File: config.mk
export PLATFORM = ihp-sg13g2
export DESIGN_NAME = count_updn
export DESIGN_NICKNAME = d
export VERILOG_FILES = /design/src/rtl/count_pkg.sv /design/src/rtl/count_step.sv /design/src/rtl/count_updn.sv
export SDC_FILE = /design/constraint.sdc
export NUM_CORES = 1
export LEC_CHECK = 0
export ABC_AREA = 1
export BUFFER_PORTS_ARGS = -buffer_cell sg13g2_buf_4
export CAP_MARGIN = 20
export CORE_AREA = 25 25 88 91
export CTS_BUF_LIST = sg13g2_buf_8 sg13g2_buf_16
export CTS_CLUSTER_DIAMETER = 200
export CTS_CLUSTER_SIZE = 8
export DETAILED_ROUTE_END_ITERATION = 10
export DIE_AREA = 0 0 113 116
export HOLD_SLACK_MARGIN = 0.03
export PLACE_DENSITY_LB_ADDON = 0.08
export SETUP_SLACK_MARGIN = 0.05
export SLEW_MARGIN = 20
export SYNTH_ARGS = -nofsm -noshare
export SYNTH_HDL_FRONTEND = slang
export SYNTH_SLANG_ARGS = --single-unit
File: constraint.sdc
create_clock -name clk_i -period 1.25 [get_ports clk_i]
set_input_delay 0.25 -clock clk_i [delete_from_list [all_inputs] [get_ports clk_i]]
set_output_delay 0.25 -clock clk_i [all_outputs]
set_load 0.02 [all_outputs]
File: src/rtl/count_pkg.sv
// Shared encodings for the up/down counter: MODE values and the bounce-direction state.
package count_pkg;

    localparam logic [1:0] MODE_WRAP   = 2'b00;
    localparam logic [1:0] MODE_SAT    = 2'b01;
    localparam logic [1:0] MODE_BOUNCE = 2'b10;
    // 2'b11 is reserved and decodes as MODE_WRAP.

    typedef enum logic {
        B_UP   = 1'b0,
        B_DOWN = 1'b1
    } bounce_state_e;

endpackage

File: src/rtl/count_step.sv
// Combinational next-state logic for count_updn.
// Inputs : current count/dir/bounce state, en/up/mode/load/load_val controls.
// Outputs: next count, terminal-count flag, next effective direction, next bounce state.
module count_step
    import count_pkg::*;
#(
    parameter int unsigned WIDTH   = 4,
    parameter int unsigned MAX_VAL = 9
) (
    input  logic [WIDTH-1:0] count_i,
    input  logic             dir_i,
    input  bounce_state_e    bstate_i,
    input  logic             en_i,
    input  logic             up_i,
    input  logic [1:0]       mode_i,
    input  logic             load_i,
    input  logic [WIDTH-1:0] load_val_i,
    output logic [WIDTH-1:0] count_c_o,
    output logic             tc_c_o,
    output logic             dir_c_o,
    output bounce_state_e    bstate_c_o
);

    localparam logic [WIDTH-1:0] MAX    = WIDTH'(MAX_VAL);
    localparam logic [WIDTH-1:0] MAX_M1 = WIDTH'(MAX_VAL - 1);
    localparam logic [WIDTH-1:0] ONE    = WIDTH'(1);

    // Load beats enable; with neither, everything holds and TC drops.
    always_comb begin
        count_c_o  = count_i;
        tc_c_o     = 1'b0;
        dir_c_o    = dir_i;
        bstate_c_o = bstate_i;

        if (load_i) begin
            count_c_o = (load_val_i > MAX) ? MAX : load_val_i;
        end else if (en_i) begin
            dir_c_o = up_i;
            case (mode_i)
                MODE_SAT: begin
                    if (up_i) begin
                        if (count_i >= MAX) begin
                            count_c_o = MAX;
                            tc_c_o    = 1'b1;
                        end else begin
                            count_c_o = count_i + ONE;
                        end
                    end else begin
                        if (count_i == '0) begin
                            tc_c_o = 1'b1;
                        end else begin
                            count_c_o = count_i - ONE;
                        end
                    end
                end
                MODE_BOUNCE: begin
                    if (bstate_i == B_UP) begin
                        if (count_i >= MAX) begin
                            bstate_c_o = B_DOWN;
                            count_c_o  = MAX_M1;
                            tc_c_o     = 1'b1;
                        end else begin
                            count_c_o = count_i + ONE;
                        end
                    end else begin
                        if (count_i == '0) begin
                            bstate_c_o = B_UP;
                            count_c_o  = ONE;
                            tc_c_o     = 1'b1;
                        end else begin
                            count_c_o = count_i - ONE;
                        end
                    end
                    // Direction follows the state being entered, so it flips on the turn edge.
                    dir_c_o = (bstate_c_o == B_UP);
                end
                default: begin
                    if (up_i) begin
                        if (count_i >= MAX) begin
                            count_c_o = '0;
                            tc_c_o    = 1'b1;
                        end else begin
                            count_c_o = count_i + ONE;
                        end
                    end else begin
                        if (count_i == '0) begin
                            count_c_o = MAX;
                            tc_c_o    = 1'b1;
                        end else begin
                            count_c_o = count_i - ONE;
                        end
                    end
                end
            endcase
        end
    end

endmodule

File: src/rtl/count_updn.sv
// Up/down counter with wrap, saturate and bounce modes, synchronous load.
// Ports: clk_i, rst_i (async, active-high), en_i, up_i, mode_i[1:0], load_i,
//        load_val_i[WIDTH]; outputs count_o[WIDTH], tc_o, dir_o, all registered.
module count_updn
    import count_pkg::*;
#(
    parameter int unsigned WIDTH   = 4,
    parameter int unsigned MAX_VAL = 9
) (
    input  logic             clk_i,
    input  logic             rst_i,
    input  logic             en_i,
    input  logic             up_i,
    input  logic [1:0]       mode_i,
    input  logic             load_i,
    input  logic [WIDTH-1:0] load_val_i,
    output logic [WIDTH-1:0] count_o,
    output logic             tc_o,
    output logic             dir_o
);

    logic [WIDTH-1:0] count_q, count_d;
    logic             tc_q, tc_d;
    logic             dir_q, dir_d;
    bounce_state_e    bstate_q, bstate_d;

    count_step #(
        .WIDTH   (WIDTH),
        .MAX_VAL (MAX_VAL)
    ) u_step (
        .count_i    (count_q),
        .dir_i      (dir_q),
        .bstate_i   (bstate_q),
        .en_i       (en_i),
        .up_i       (up_i),
        .mode_i     (mode_i),
        .load_i     (load_i),
        .load_val_i (load_val_i),
        .count_c_o  (count_d),
        .tc_c_o     (tc_d),
        .dir_c_o    (dir_d),
        .bstate_c_o (bstate_d)
    );

    // State register; bounce state lives here so it survives mode changes.
    always_ff @(posedge clk_i or posedge rst_i) begin
        if (rst_i) begin
            count_q  <= '0;
            tc_q     <= 1'b0;
            dir_q    <= 1'b1;
            bstate_q <= B_UP;
        end else begin
            count_q  <= count_d;
            tc_q     <= tc_d;
            dir_q    <= dir_d;
            bstate_q <= bstate_d;
        end
    end

    assign count_o = count_q;
    assign tc_o    = tc_q;
    assign dir_o   = dir_q;

endmodule
# Word level (Yosys, flattened, before mapping)

Cells that the tools add are included.

Multiplexer cells: 26
Shifts and indexed selects: 0
Multiply operators: 0
Div/mod/pow operators: 0
Magnitude comparators: 2
Eq/ne operators: 3
Bitwise operators: 2
Add/subtract/negate cells: 2
Reduce and logical (&&, ||, !) cells: 5

Operators by type and width:

| kind                | number |
|---|---|
| $mux 4              | 12 |
| $mux 1              | 13 |
| $pmux 4 s2          | 1 |
| $add 4x1->4 const B | 1 |
| $ge 4x4->1 const B  | 1 |
| $gt 4x4->1 const B  | 1 |
| $logic_not 4->1     | 1 |
| $ne 4x4->1 const B  | 1 |
| $reduce_and 2->1    | 2 |
| $sub 4x1->4 const B | 1 |
| $reduce_and 3->1    | 1 |
| $eq 2x1->1 const B  | 1 |
| $eq 2x2->1 const B  | 1 |
| $not 1->1           | 2 |
| $reduce_bool 2->1   | 1 |

Register bits after elaboration: 7
Input bits: 11
Output and inout port bits: 6
RAM bits: 0
Bits in latches: 0
Memory bits (read-only): 0
Memories kept: 0

# Logic depth before layout (Yosys ltp)

Gate-level depths: netlist of the first run.

Depth in word-level cells: 8
Gate-level depth with buffers: 10
Mapped depth without buffers: 10

# Modules after synthesis

Synthesis of the first run repeated with hierarchy kept, for this count alone.

Cells, all modules: 96
Area, all modules: 1,095.9 µm²

Modules (own cells, without submodules):

| module     | sequential area each (µm²) | instances | area each (µm²) | cells each |
|---|---|---|---|---|
| count_step | 0.0                        | 1         | 731.2           | 86 |
| count_updn | 342.9                      | 1         | 364.7           | 10 |

# Least setup slack after synthesis of the first run

OpenSTA, ideal clock, no wires.

Kind: register -> register
Start point: register count_q[0], in the netlist count_o[0]
End point: register count_q[0], in the netlist count_o[0]
Stages on the path, launching flop included: 9
Arrival time: 0.793 ns
Data required time: 1.130 ns
Period minus slack after synthesis: 0.913 ns
Setup time: 0.120 ns
Setup slack: 0.337 ns
Path through: dfrbpq_1 > nor2_2 > nand2_2 > nor2_2 > nand2_2 > nand2_2 > nand2_2 > o21ai_1 > nor2_1

Word-level cells in the longest chain between the ends: 6
Elaborated cells between the ends (all ways): 18

Ends and longest elaborated chain:

| what                                | RTL line                                             | source |
|---|---|---|
| start, declared                     | count_updn.sv:22                                     | `logic [WIDTH-1:0] count_q, count_d;` |
| start signal, assigned              | count_updn.sv:53                                     | `count_q <= count_d;` |
| $sub 4x1->4 (tied with other cells) | count_step.sv:52, count_step.sv:71, count_step.sv:90 |  |
| $mux 4 (tied with other cells)      | count_step.sv:86                                     | `if (count_i == '0) begin` |
| $mux 4, on equally long branches    | count_step.sv:78, count_step.sv:41, count_step.sv:57 |  |
| $pmux 4 s2                          | count_step.sv:39                                     | `case (mode_i)` |
| $mux 4                              | count_step.sv:37                                     | `end else if (en_i) begin` |
| $mux 4                              | count_step.sv:35                                     | `if (load_i) begin` |

Several ways; a longest one is shown, not always the timed one. The select of a mux whose other input is x is not followed.
A chain may end at the register's enable or synchronous reset.

# Worst setup path in the final report of the first run

Start point: register count_q[0], in the netlist count_o[0]
End point: register count_q[3], in the netlist count_o[3]

The elaborated chain is that of the path after synthesis.

==> results of run 1 <==
-- worst max-delay path, delay by kind of cell, from the launching register on --
kind            cells  cell delay (ps)
flops               1              220
compound gates      1               90
simple gates        7              570
-- report_power, final --
part	switching (mW)	internal, mW	total (mW)
clock network	0.0650	0.178	0.243
registers	0.0244	0.342	0.367
logic	0.112	0.0835	0.196
total	0.202	0.604	0.806
-- cells in the mapped netlist --
cell,count
nand3b_1,1
nor2_2,4
dfrbpq_1,7
a21oi_2,1
o21ai_1,9
and2_1,1
nand3_1,5
nor3_1,2
a22oi_1,1
nand2b_1,2
nor2_1,14
a21oi_1,7
inv_2,1
nand2_1,23
inv_1,11
nand4_1,1
nand2_2,5
-- worst max-delay path by stage --
stage	endpoint	slack [ps]	cells past startpoint
floorplan	count_o[0]	340	8
global placement	count_o[3]	170	9
detailed placement	count_o[3]	180	9
CTS	count_o[3]	240	8
global route	count_o[0]	80	8
finish	count_o[3]	240	8
-- area by class of cell --
| type | instances | area (um^2) |
|---|---|---|
| clock buffers | 3 | 70.8 |
| clock inverters | 1 | 5.44 |
| fillers | 286 | 2640 |
| inverters | 12 | 67.1 |
| multi-input cells | 76 | 651 |
| flip-flops and latches | 7 | 343 |
| repair buffers | 16 | 232 |
-- logic make-up (layout without fill, tap and decap cells) --
kind of cell	after synthesis	after routing
compound gates	18	18
flops	7	7
simple gates	58	58
buf+inv	12	32
-- state kept, by name, indices dropped and copies added, names as in the netlist --
| name | cells |
|---|---|
| count_o | 4 |
| bstate_q | 1 |
| dir_o | 1 |
| tc_o | 1 |
-- through the flow --
stage	cells	area (um^2)	utilization, %	worst slack, ps
floorplan	95	1060	-	337
global placement	111	1290	32.3	171
detailed placement	111	1290	32.3	180
CTS	115	1370	34.2	238
global route	115	1370	34.2	80.5
finish	115	1370	34.2	245
-- layer usage --
| metal | wire (um) | up-vias |
|---|---|---|
| Metal1 | - | 350 |
| Metal5 | 0 | - |
| Metal2 | 1430 | 265 |
| Metal3 | 995 | 2 |
| Metal4 | 5 | 0 |
==> report_table.html, run 1 <==
<table>
<tr><th>Metric</th><th>Value</th></tr>
<tr><th colspan="2">Worst setup path</th></tr>
<tr><td>Required time at the worst-slack endpoint</td><td>1260 ps</td></tr>
<tr><td>Element type at the critical path end</td><td>register</td></tr>
<tr><td>Critical path, cell by cell</td><td>nor2_2, nand2_2, nor2_2, a21oi_2, nor2_2, nor2_1, nand2_1, nand2_1</td></tr>
<tr><td>Beginning of the critical path</td><td>count_o[0]</td></tr>
<tr><td>Setup crit start kind</td><td>register</td></tr>
<tr><td>Reg-to-Reg End</td><td>count_o[3]</td></tr>
<tr><td>Cell depth of the worst flop-to-flop path</td><td>8</td></tr>
<tr><td>Master of the slowest instance on the critical path</td><td>dfrbpq_1</td></tr>
<tr><td>Most frequent cell on the critical path</td><td>nor2_2</td></tr>
<tr><td>Critical Path AT</td><td>1010 ps</td></tr>
<tr><td>Critical path fanouts, max</td><td>5</td></tr>
<tr><td>Reg-to-reg critical path startpoint</td><td>count_o[0]</td></tr>
<tr><td>Kind of critical path</td><td>reg2reg</td></tr>
<tr><td>Setup slack on the worst flop-to-flop path</td><td>240 ps</td></tr>
<tr><td>Critical path's largest stage delay</td><td>220 ps</td></tr>
<tr><th colspan="2">GRT</th></tr>
<tr><td>Wire length of the first global-routing pass</td><td>4210 um</td></tr>
<tr><td>Pin count of the biggest net entering global routing</td><td>8</td></tr>
<tr><td>Remaining global-route overflow</td><td>0</td></tr>
<tr><td>Overall routing resource usage</td><td>2.93%</td></tr>
<tr><td>Global-route layer with the greatest usage</td><td>Metal2</td></tr>
<tr><td>Metal2 layer usage reported by global route</td><td>7.56%</td></tr>
<tr><td>Antenna violations before repair</td><td>0</td></tr>
<tr><td>Vias in the first global route</td><td>679</td></tr>
<tr><td>GR Util Metal4</td><td>0%</td></tr>
<tr><td>GRT Metal3 Usage</td><td>4.45%</td></tr>
<tr><th colspan="2">Finish</th></tr>
<tr><td>Inserted Diodes</td><td>0</td></tr>
<tr><td>Most frequent cells in the layout</td><td>23 x nand2_1, 16 x buf_4, 14 x nor2_1</td></tr>
<tr><td>Number of nets at the end of the flow</td><td>127</td></tr>
<tr><td>Share of layout cells above drive strength 1</td><td>26.1%</td></tr>
<tr><td>Most frequent standard cell in the layout excluding fill and tap cells</td><td>nand2_1</td></tr>
<tr><td>Layout overhead on the synthesized area</td><td>29.1%</td></tr>
<tr><th colspan="2">Hold path</th></tr>
<tr><td>Worst hold path stage count</td><td>2</td></tr>
<tr><td>HP Class</td><td>reg2reg</td></tr>
<tr><td>Terminating pin of the worst hold path</td><td>count_o[2]</td></tr>
<tr><td>Worst hold path startpoint</td><td>count_o[2]</td></tr>
<tr><th colspan="2">Synthesis</th></tr>
<tr><td>Unique cell type count in the Yosys netlist</td><td>17</td></tr>
<tr><td>Cell type contributing the most total cell area after synthesis</td><td>dfrbpq_1</td></tr>
<tr><td>Cells taking the most area after synthesis</td><td>dfrbpq_1 32%, nand2_1 16%, nor2_1 9.6%</td></tr>
<tr><td>Warnings from Yosys</td><td>1</td></tr>
<tr><td>Flops &amp; latches, synth</td><td>7</td></tr>
<tr><td>Largest family of logic cells by synthesized area</td><td>simple AND/OR/NAND/NOR gates</td></tr>
<tr><td>Share of cell area taken by muxes after synthesis</td><td>0%</td></tr>
<tr><td>Post-synth net total</td><td>106</td></tr>
<tr><td>Simple-gate area share of the yosys netlist</td><td>45.3%</td></tr>
<tr><td>Seq/Total Area, Yosys</td><td>32.3%</td></tr>
<tr><td>Xor/xnor cell area share of the yosys netlist</td><td>0%</td></tr>
<tr><td>Synthesized-area fraction occupied by ao, oa, aoi and oai cells</td><td>16.1%</td></tr>
<tr><td>Post-synthesis instance area</td><td>1060 um^2</td></tr>
<tr><td>Syn Inst Count</td><td>95</td></tr>
<tr><td>Share of Yosys cell area claimed by the top area cell type</td><td>32.3%</td></tr>
<tr><td>Synth Area per Inst</td><td>11.2 um^2</td></tr>
<tr><th colspan="2">Place</th></tr>
<tr><td>Final RePlAce weighted congestion</td><td>0.471</td></tr>
<tr><td>IO buf count</td><td>16</td></tr>
<tr><td>Sum of net half-perimeters after detailed placement</td><td>2080 um</td></tr>
<tr><th colspan="2">Clock tree</th></tr>
<tr><td>CTS root buffer</td><td>buf_8</td></tr>
<tr><td>Number of buffers created by CTS</td><td>3</td></tr>
<tr><td>Hold buffer count at CTS</td><td>0</td></tr>
<tr><td>Clk slew on worst S/H paths</td><td>20 ps</td></tr>
<tr><td>CTS sink cnt</td><td>7</td></tr>
<tr><td>TritonCTS clock tree</td><td>done</td></tr>
<tr><td>Insertion delay to the later sink of the worst-skew pair</td><td>120 ps</td></tr>
<tr><td>Maximum level of the CTS H-tree</td><td>1</td></tr>
<tr><td>PostCTS Resize Cnt</td><td>0</td></tr>
<tr><td>CTS max path bufs</td><td>2</td></tr>
<tr><td>Setup Fix Bufs, Post-CTS</td><td>0</td></tr>
<tr><th colspan="2">Floorplanning</th></tr>
<tr><td>Core box area</td><td>4010 um^2</td></tr>
<tr><td>Chip Height</td><td>116 um</td></tr>
<tr><td>Tapcells</td><td>0</td></tr>
<tr><td>Number of top-level design ports</td><td>17</td></tr>
<tr><td>Starting Density</td><td>26.5%</td></tr>
<tr><td>Row count</td><td>17</td></tr>
<tr><td>Die X-Extent</td><td>113 um</td></tr>
<tr><td>Die outline area</td><td>13,100 um^2</td></tr>
<tr><th colspan="2">Timing</th></tr>
<tr><td>Transition time of the tightest slew-check pin</td><td>208 ps</td></tr>
<tr><td>Unrepaired setup endpoints after global routing</td><td>false</td></tr>
<tr><td>Pins over their fanout limit</td><td>0</td></tr>
<tr><td>Final setup TNS</td><td>0 ps</td></tr>
<tr><td>Max Freq</td><td>0.995 GHz</td></tr>
<tr><td>Worst slew margin relative to its limit</td><td>91.7%</td></tr>
<tr><td>Count of pins over their slew limit</td><td>0</td></tr>
<tr><td>Count of endpoints failing setup in the final report</td><td>0</td></tr>
<tr><td>Period minus WS final</td><td>1010 ps</td></tr>
<tr><td>Final critical-path share of the clock period</td><td>80.4%</td></tr>
<tr><td>Final Hold Slack</td><td>342 ps</td></tr>
<tr><td>Final hold viol count</td><td>0</td></tr>
<tr><td>Worst clock skew</td><td>0.412 ps</td></tr>
<tr><th colspan="2">Drt</th></tr>
<tr><td>Post-DR wirelength/cell</td><td>21.1 um</td></tr>
<tr><td>Iteration-0 DRC Markers</td><td>64</td></tr>
<tr><td>DRT antenna net count</td><td>0</td></tr>
<tr><td>Vias per inst</td><td>5.37</td></tr>
<tr><td>DR DRC count</td><td>0</td></tr>
<tr><td>Total iterations of the first detailed-routing run</td><td>4</td></tr>
<tr><td>Total wirelength of the detailed-routed design</td><td>2430 um</td></tr>
<tr><td>Via Count</td><td>617</td></tr>
<tr><th colspan="2">Power and ir drop</th></tr>
<tr><td>Power per Cell Area</td><td>588 nW/um^2</td></tr>
<tr><td>Peak VDD IR</td><td>3.20 mV</td></tr>
<tr><td>Static power due to leakage</td><td>169 nW</td></tr>
<tr><td>Total power consumption of the routed design</td><td>806 uW</td></tr>
<tr><th colspan="2">Job</th></tr>
<tr><td>Number of violations of the max-capacitance limit</td><td>0</td></tr>
<tr><th colspan="2">Status</th></tr>
<tr><td>Run status</td><td>completed</td></tr>
</table>
No activity file was read; power rests on OpenSTA's default activity.
==> run 2, diff against run 1 <==
==> constraint.sdc (replaced) <==
create_clock -name clk_i -period 0.84 [get_ports clk_i]
set_input_delay 0.168 -clock clk_i [delete_from_list [all_inputs] [get_ports clk_i]]
set_output_delay 0.168 -clock clk_i [all_outputs]
set_load 0.02 [all_outputs]
==> report_table.html, run 2 (synthesis results as in run 1) <==
<table>
<tr><th>Metric</th><th>Value</th></tr>
<tr><th colspan="2">Drt</th></tr>
<tr><td>Total wirelength of the detailed-routed design</td><td>2700 um</td></tr>
<tr><td>Routed Metal4 length</td><td>44 um</td></tr>
<tr><td>DRT antenna net count</td><td>0</td></tr>
<tr><td>Vias per inst</td><td>4.90</td></tr>
<tr><td>Metal2 Routed Length</td><td>1560 um</td></tr>
<tr><td>Detail Route Metal3 WL</td><td>1100 um</td></tr>
<tr><td>Post-DR wirelength/cell</td><td>18.8 um</td></tr>
<tr><td>Total iterations of the first detailed-routing run</td><td>4</td></tr>
<tr><td>Via Count</td><td>705</td></tr>
<tr><td>Iteration-0 DRC Markers</td><td>36</td></tr>
<tr><td>DR DRC count</td><td>0</td></tr>
<tr><th colspan="2">Finish</th></tr>
<tr><td>Flip-flop count of the largest register, all copies and words added</td><td>4</td></tr>
<tr><td>Inserted Diodes</td><td>0</td></tr>
<tr><td>Area of the multi-input gates</td><td>688 um^2</td></tr>
<tr><td>Number of nets at the end of the flow</td><td>156</td></tr>
<tr><td>Most frequent standard cell in the layout excluding fill and tap cells</td><td>buf_1</td></tr>
<tr><td>Share of layout cells above drive strength 1</td><td>33.3%</td></tr>
<tr><td>Non-Filler Cell Area, Final</td><td>1640 um^2</td></tr>
<tr><td>Layout overhead on the synthesized area</td><td>54.5%</td></tr>
<tr><td>Filler cell count in the final layout</td><td>290</td></tr>
<tr><td>Most frequent cells in the layout</td><td>25 x buf_1, 21 x nand2_1, 17 x buf_4</td></tr>
<tr><td>Seq. cell area</td><td>350 um^2</td></tr>
<tr><th colspan="2">Status</th></tr>
<tr><td>Run status</td><td>finished, violations left</td></tr>
<tr><td>Violations in the final reports</td><td>setup timing</td></tr>
<tr><th colspan="2">GRT</th></tr>
<tr><td>Overall routing resource usage</td><td>3.08%</td></tr>
<tr><td>Vias in the first global route</td><td>770</td></tr>
<tr><td>Wire length of the first global-routing pass</td><td>4510 um</td></tr>
<tr><td>Global-route layer with the greatest usage</td><td>Metal2</td></tr>
<tr><td>GR Util Metal4</td><td>0%</td></tr>
<tr><td>Remaining global-route overflow</td><td>0</td></tr>
<tr><td>Pin count of the biggest net entering global routing</td><td>8</td></tr>
<tr><td>GRT Metal3 Usage</td><td>4.98%</td></tr>
<tr><td>Antenna violations before repair</td><td>0</td></tr>
<tr><td>Metal2 layer usage reported by global route</td><td>7.59%</td></tr>
<tr><th colspan="2">Clock tree</th></tr>
<tr><td>Maximum level of the CTS H-tree</td><td>1</td></tr>
<tr><td>CTS root buffer</td><td>buf_8</td></tr>
<tr><td>CTS max path bufs</td><td>2</td></tr>
<tr><td>Clk slew on worst S/H paths</td><td>20 ps</td></tr>
<tr><td>TritonCTS clock tree</td><td>done</td></tr>
<tr><td>CTS sink cnt</td><td>7</td></tr>
<tr><td>Insertion delay to the later sink of the worst-skew pair</td><td>120 ps</td></tr>
<tr><td>Number of buffers created by CTS</td><td>3</td></tr>
<tr><th colspan="2">Floorplanning</th></tr>
<tr><td>Tapcells</td><td>0</td></tr>
<tr><td>Row count</td><td>17</td></tr>
<tr><td>Core box area</td><td>4010 um^2</td></tr>
<tr><td>Die X-Extent</td><td>113 um</td></tr>
<tr><td>Number of top-level design ports</td><td>17</td></tr>
<tr><td>Chip Height</td><td>116 um</td></tr>
<tr><td>Starting Density</td><td>26.5%</td></tr>
<tr><td>Die outline area</td><td>13,100 um^2</td></tr>
<tr><th colspan="2">Timing</th></tr>
<tr><td>Count of endpoints failing setup in the final report</td><td>5</td></tr>
<tr><td>Final hold viol count</td><td>0</td></tr>
<tr><td>Worst slew margin relative to its limit</td><td>92.2%</td></tr>
<tr><td>Max Freq</td><td>1.11 GHz</td></tr>
<tr><td>Final worst setup slack</td><td>-61.1 ps</td></tr>
<tr><td>Transition time of the tightest slew-check pin</td><td>195 ps</td></tr>
<tr><td>Worst clock skew</td><td>0.378 ps</td></tr>
<tr><td>Pins over their fanout limit</td><td>0</td></tr>
<tr><td>Period minus WS final</td><td>901 ps</td></tr>
<tr><td>Final critical-path share of the clock period</td><td>107%</td></tr>
<tr><td>Unrepaired setup endpoints after global routing</td><td>true</td></tr>
<tr><td>Count of pins over their slew limit</td><td>0</td></tr>
<tr><th colspan="2">Place</th></tr>
<tr><td>IO buf count</td><td>16</td></tr>
<tr><td>Placed standard-cell area</td><td>1490 um^2</td></tr>
<tr><td>Final RePlAce weighted congestion</td><td>0.470</td></tr>
<tr><td>Worst-case setup slack after placement</td><td>-93.8 ps</td></tr>
<tr><td>Sum of net half-perimeters after detailed placement</td><td>2300 um</td></tr>
<tr><th colspan="2">Power and ir drop</th></tr>
<tr><td>Peak VDD IR</td><td>6.97 mV</td></tr>
<tr><td>Static power due to leakage</td><td>152 nW</td></tr>
<tr><td>Total power consumption of the routed design</td><td>1.28 mW</td></tr>
<tr><td>Power per Cell Area</td><td>781 nW/um^2</td></tr>
<tr><th colspan="2">Worst setup path</th></tr>
<tr><td>Setup crit start kind</td><td>register</td></tr>
<tr><td>Kind of critical path</td><td>reg2reg</td></tr>
<tr><td>Required time at the worst-slack endpoint</td><td>840 ps</td></tr>
<tr><td>Critical Path AT</td><td>900 ps</td></tr>
<tr><td>Cell depth of the worst flop-to-flop path</td><td>8</td></tr>
<tr><td>Critical path fanouts, max</td><td>4</td></tr>
<tr><td>Element type at the critical path end</td><td>register</td></tr>
<tr><th colspan="2">Hold path</th></tr>
<tr><td>HP Class</td><td>in2reg</td></tr>
<tr><td>Worst hold path stage count</td><td>3</td></tr>
<tr><th colspan="2">Job</th></tr>
<tr><td>Number of violations of the max-capacitance limit</td><td>0</td></tr>
</table>
[run 2: cell types whose count changed in the layout (fill, tap and decap cells not counted), moves of 3 or more]
cell      previous run  this run
buf_1                0        25
dfrbpq_1             7         3
buf_2                0         3
dfrbpq_2             0         4
nor2_2               4         7
nor2_1              14        11
[run 2: path summary, 6_finish.rpt]
check,start,end,slack (ps)
hold reg to reg,dir_o,dir_o,380
max in group asynchronous,rst_i,count_o[2],410
setup reg to reg,count_o[0],count_o[0],-60
setup / recovery,count_o[0],count_o[0],-60
min in group asynchronous,rst_i,count_o[3],410
hold / removal,load_val_i[1],count_o[1],280
[run 2: what timing repair did]
action                     CTS  global route
setup buffers                3             1
pin swaps                    7             2
setup endpoints to repair    6             8
hold buffers                 0             0
gates resized for setup      6             5
[run 2: critical path, cell delays in order (launching register included)]
cell and delay, ps:
dfrbpq_2 180, nor2_2 70, nand2_2 90, nor2_2 120, nand2_2 70, nand2_2 40
nand2_2 50, o21ai_1 110, nor2_2 50
[run 2: power by group]
group | internal, mW | switching [mW] | total, mW
combinational | 0.171 | 0.204 | 0.375
sequential | 0.517 | 0.0268 | 0.543
clock | 0.265 | 0.0964 | 0.362
total | 0.953 | 0.327 | 1.28
[run 2: layout make-up]
class	count	area share, %
clock buffers	3	4.31
clock inverters	1	0.332
inverters	12	4.31
multi-input cells	76	41.9
flip-flops and latches	7	21.3
repair buffers	45	27.8
[run 2: metal layers]
metal   vias to the layer above  part of all wire [%]
Metal3                        4                    41
Metal4                        0                   1.6
Metal2                      293                    58
Metal1                      408                     -
Metal5                        -                     0
[run 2: through the flow]
| step | hold slack (ps) | cells | util, % | setup TNS (ps) |
|---|---|---|---|---|
| 3_5_place_dp | 373 | 136 | 37.1 | -443 |
| 6_report | 279 | 144 | 40.9 | -187 |
| 2_1_floorplan | 299 | 95 | - | -45.8 |
| 4_1_cts | 282 | 143 | 40.4 | -332 |
| 3_3_place_gp | 359 | 136 | 37.1 | -411 |
| 5_1_grt | 295 | 144 | 40.9 | -728 |
==> run 3, diff against run 2 <==
--- a/config.mk
+++ b/config.mk
@@ -15,6 +15,7 @@
 export DETAILED_ROUTE_END_ITERATION = 10
 export DIE_AREA = 0 0 113 116
 export HOLD_SLACK_MARGIN = 0.03
+export MAX_ROUTING_LAYER = Metal4
 export PLACE_DENSITY_LB_ADDON = 0.08
 export SETUP_SLACK_MARGIN = 0.05
 export SLEW_MARGIN = 20
==> report_table.html, run 3 (synthesis results as in run 1) <==
<table>
<tr><th>Metric</th><th>Value</th></tr>
<tr><th colspan="2">Clock tree</th></tr>
<tr><td>CTS sink cnt</td><td>7</td></tr>
<tr><td>Hold buffer count at CTS</td><td>0</td></tr>
<tr><td>CTS max path bufs</td><td>2</td></tr>
<tr><td>Clk slew on worst S/H paths</td><td>20 ps</td></tr>
<tr><td>Insertion delay to the later sink of the worst-skew pair</td><td>120 ps</td></tr>
<tr><td>Number of buffers created by CTS</td><td>3</td></tr>
<tr><td>TritonCTS clock tree</td><td>done</td></tr>
<tr><td>Maximum level of the CTS H-tree</td><td>1</td></tr>
<tr><td>CTS root buffer</td><td>buf_8</td></tr>
<tr><th colspan="2">Finish</th></tr>
<tr><td>Layout overhead on the synthesized area</td><td>54.5%</td></tr>
<tr><td>Most frequent cells in the layout</td><td>25 x buf_1, 21 x nand2_1, 17 x buf_4</td></tr>
<tr><td>Filler cell count in the final layout</td><td>290</td></tr>
<tr><td>Share of layout cells above drive strength 1</td><td>33.3%</td></tr>
<tr><td>Inserted Diodes</td><td>0</td></tr>
<tr><td>Flip-flop count of the largest register, all copies and words added</td><td>4</td></tr>
<tr><td>Non-Filler Cell Area, Final</td><td>1640 um^2</td></tr>
<tr><td>Count of placed standard cells in the final layout, fillers left out</td><td>144</td></tr>
<tr><td>Post-route core utilization</td><td>40.9%</td></tr>
<tr><td>Number of nets at the end of the flow</td><td>156</td></tr>
<tr><td>Most frequent standard cell in the layout excluding fill and tap cells</td><td>buf_1</td></tr>
<tr><th colspan="2">Timing</th></tr>
<tr><td>Final worst setup slack</td><td>-61.9 ps</td></tr>
<tr><td>Transition time of the tightest slew-check pin</td><td>196 ps</td></tr>
<tr><td>Max Freq</td><td>1.11 GHz</td></tr>
<tr><td>Final Hold Slack</td><td>279 ps</td></tr>
<tr><td>Period minus WS final</td><td>902 ps</td></tr>
<tr><td>Worst slew margin relative to its limit</td><td>92.2%</td></tr>
<tr><td>Worst clock skew</td><td>0.394 ps</td></tr>
<tr><td>Count of endpoints failing setup in the final report</td><td>5</td></tr>
<tr><td>Final setup TNS</td><td>-198 ps</td></tr>
<tr><td>Final critical-path share of the clock period</td><td>107%</td></tr>
<tr><td>Unrepaired setup endpoints after global routing</td><td>true</td></tr>
<tr><td>Final hold viol count</td><td>0</td></tr>
<tr><td>Count of pins over their slew limit</td><td>0</td></tr>
<tr><td>Pins over their fanout limit</td><td>0</td></tr>
<tr><th colspan="2">Drt</th></tr>
<tr><td>DRT antenna net count</td><td>0</td></tr>
<tr><td>Metal2 Routed Length</td><td>1540 um</td></tr>
<tr><td>Post-DR wirelength/cell</td><td>18.8 um</td></tr>
<tr><td>Max layer used</td><td>Metal4</td></tr>
<tr><td>Total iterations of the first detailed-routing run</td><td>4</td></tr>
<tr><td>Iteration-0 DRC Markers</td><td>34</td></tr>
<tr><td>DR DRC count</td><td>0</td></tr>
<tr><td>Via Count</td><td>711</td></tr>
<tr><td>Detail Route Metal3 WL</td><td>1100 um</td></tr>
<tr><td>Routed Metal4 length</td><td>57 um</td></tr>
<tr><td>Total wirelength of the detailed-routed design</td><td>2700 um</td></tr>
<tr><td>Vias per inst</td><td>4.94</td></tr>
<tr><th colspan="2">GRT</th></tr>
<tr><td>Antenna violations before repair</td><td>0</td></tr>
<tr><td>Overall routing resource usage</td><td>4.25%</td></tr>
<tr><td>Pin count of the biggest net entering global routing</td><td>8</td></tr>
<tr><td>Remaining global-route overflow</td><td>0</td></tr>
<tr><td>Wire length of the first global-routing pass</td><td>4530 um</td></tr>
<tr><td>Vias in the first global route</td><td>784</td></tr>
<tr><th colspan="2">Worst setup path</th></tr>
<tr><td>Setup crit start kind</td><td>register</td></tr>
<tr><td>Kind of critical path</td><td>reg2reg</td></tr>
<tr><td>Critical path, cell by cell</td><td>nor2_2, nand2_2, nor2_2, nand2_2, nand2_2, nand2_2, o21ai_1, nor2_2</td></tr>
<tr><td>Required time at the worst-slack endpoint</td><td>840 ps</td></tr>
<tr><td>Critical Path AT</td><td>900 ps</td></tr>
<tr><td>Critical path fanouts, max</td><td>4</td></tr>
<tr><td>Element type at the critical path end</td><td>register</td></tr>
<tr><td>Master of the slowest instance on the critical path</td><td>dfrbpq_2</td></tr>
<tr><td>Critical path's largest stage delay</td><td>180 ps</td></tr>
<tr><td>Most frequent cell on the critical path</td><td>nand2_2</td></tr>
<tr><th colspan="2">Status</th></tr>
<tr><td>Violations in the final reports</td><td>setup timing</td></tr>
<tr><td>Run status</td><td>finished, violations left</td></tr>
<tr><th colspan="2">Floorplanning</th></tr>
<tr><td>Number of top-level design ports</td><td>17</td></tr>
<tr><td>Row count</td><td>17</td></tr>
<tr><td>Tapcells</td><td>0</td></tr>
<tr><td>Chip Height</td><td>116 um</td></tr>
<tr><td>Starting Density</td><td>26.5%</td></tr>
<tr><td>Core box area</td><td>4010 um^2</td></tr>
<tr><td>Die outline area</td><td>13,100 um^2</td></tr>
<tr><td>Die X-Extent</td><td>113 um</td></tr>
<tr><th colspan="2">Power and ir drop</th></tr>
<tr><td>Peak VDD IR</td><td>6.97 mV</td></tr>
<tr><td>Total power consumption of the routed design</td><td>1.28 mW</td></tr>
<tr><td>Power per Cell Area</td><td>780 nW/um^2</td></tr>
<tr><td>Static power due to leakage</td><td>152 nW</td></tr>
<tr><th colspan="2">Place</th></tr>
<tr><td>IO buf count</td><td>16</td></tr>
<tr><td>Sum of net half-perimeters after detailed placement</td><td>2300 um</td></tr>
<tr><td>Final RePlAce weighted congestion</td><td>0.582</td></tr>
<tr><td>Worst-case setup slack after placement</td><td>-93.8 ps</td></tr>
<tr><td>Placed cell count</td><td>136</td></tr>
<tr><td>Placed standard-cell area</td><td>1490 um^2</td></tr>
<tr><th colspan="2">Job</th></tr>
<tr><td>Number of violations of the max-capacitance limit</td><td>0</td></tr>
<tr><th colspan="2">Hold path</th></tr>
<tr><td>HP Class</td><td>in2reg</td></tr>
</table>
[run 3: cell counts in the layout (fill, tap and decap cells not counted)]
Identical to the previous run, type by type.
[run 3: routing by layer]
metal / vias to the layer above / GRT usage, %
Metal1: 407 / -
Metal2: 296 / 7.59
Metal3: 8 / 4.98
Metal4: 0 / 0
Metal5: - / -
[run 3: where the power goes]
part / switching [mW] / internal [mW] / total, mW
Clock: 0.0964 / 0.265 / 0.362
Sequential: 0.0268 / 0.517 / 0.543
Combinational: 0.203 / 0.171 / 0.374
[run 3: worst max-delay path: cells and delay by family, from the launching register on]
family / cells / cell delay, ps
AO/OA/AOI/OAI: 1 / 110
flip-flops: 1 / 180
AND/OR/NAND/NOR: 7 / 500
[run 3: path summary, 6_finish.rpt]
kind	end	slack, ps	cells after the start	from
setup / recovery	count_o[0]	-60	8	count_o[0]
hold / removal	count_o[1]	280	3	load_val_i[1]
setup reg to reg	count_o[0]	-60	8	count_o[0]
hold reg to reg	dir_o	380	4	dir_o
max in group asynchronous	count_o[2]	410	2	rst_i
min in group asynchronous	count_o[3]	410	2	rst_i
[run 3: area by class of cell]
type                            count  area, um^2  area share (%)
Timing Repair Buffer               45         455            27.8
Inverter                           12        70.8            4.31
Sequential cell                     7         350            21.3
Multi-Input combinational cell     76         688            41.9
Clock inverter                      1        5.44           0.332
Clock buffer                        3        70.8            4.31
[run 3: repair_timing]
item | CTS | global route
hold endpoints to repair | 0 | 0
pin swaps | 7 | 2
setup buffers | 3 | 1
setup endpoints to repair | 6 | 8
gates resized for setup | 6 | 5
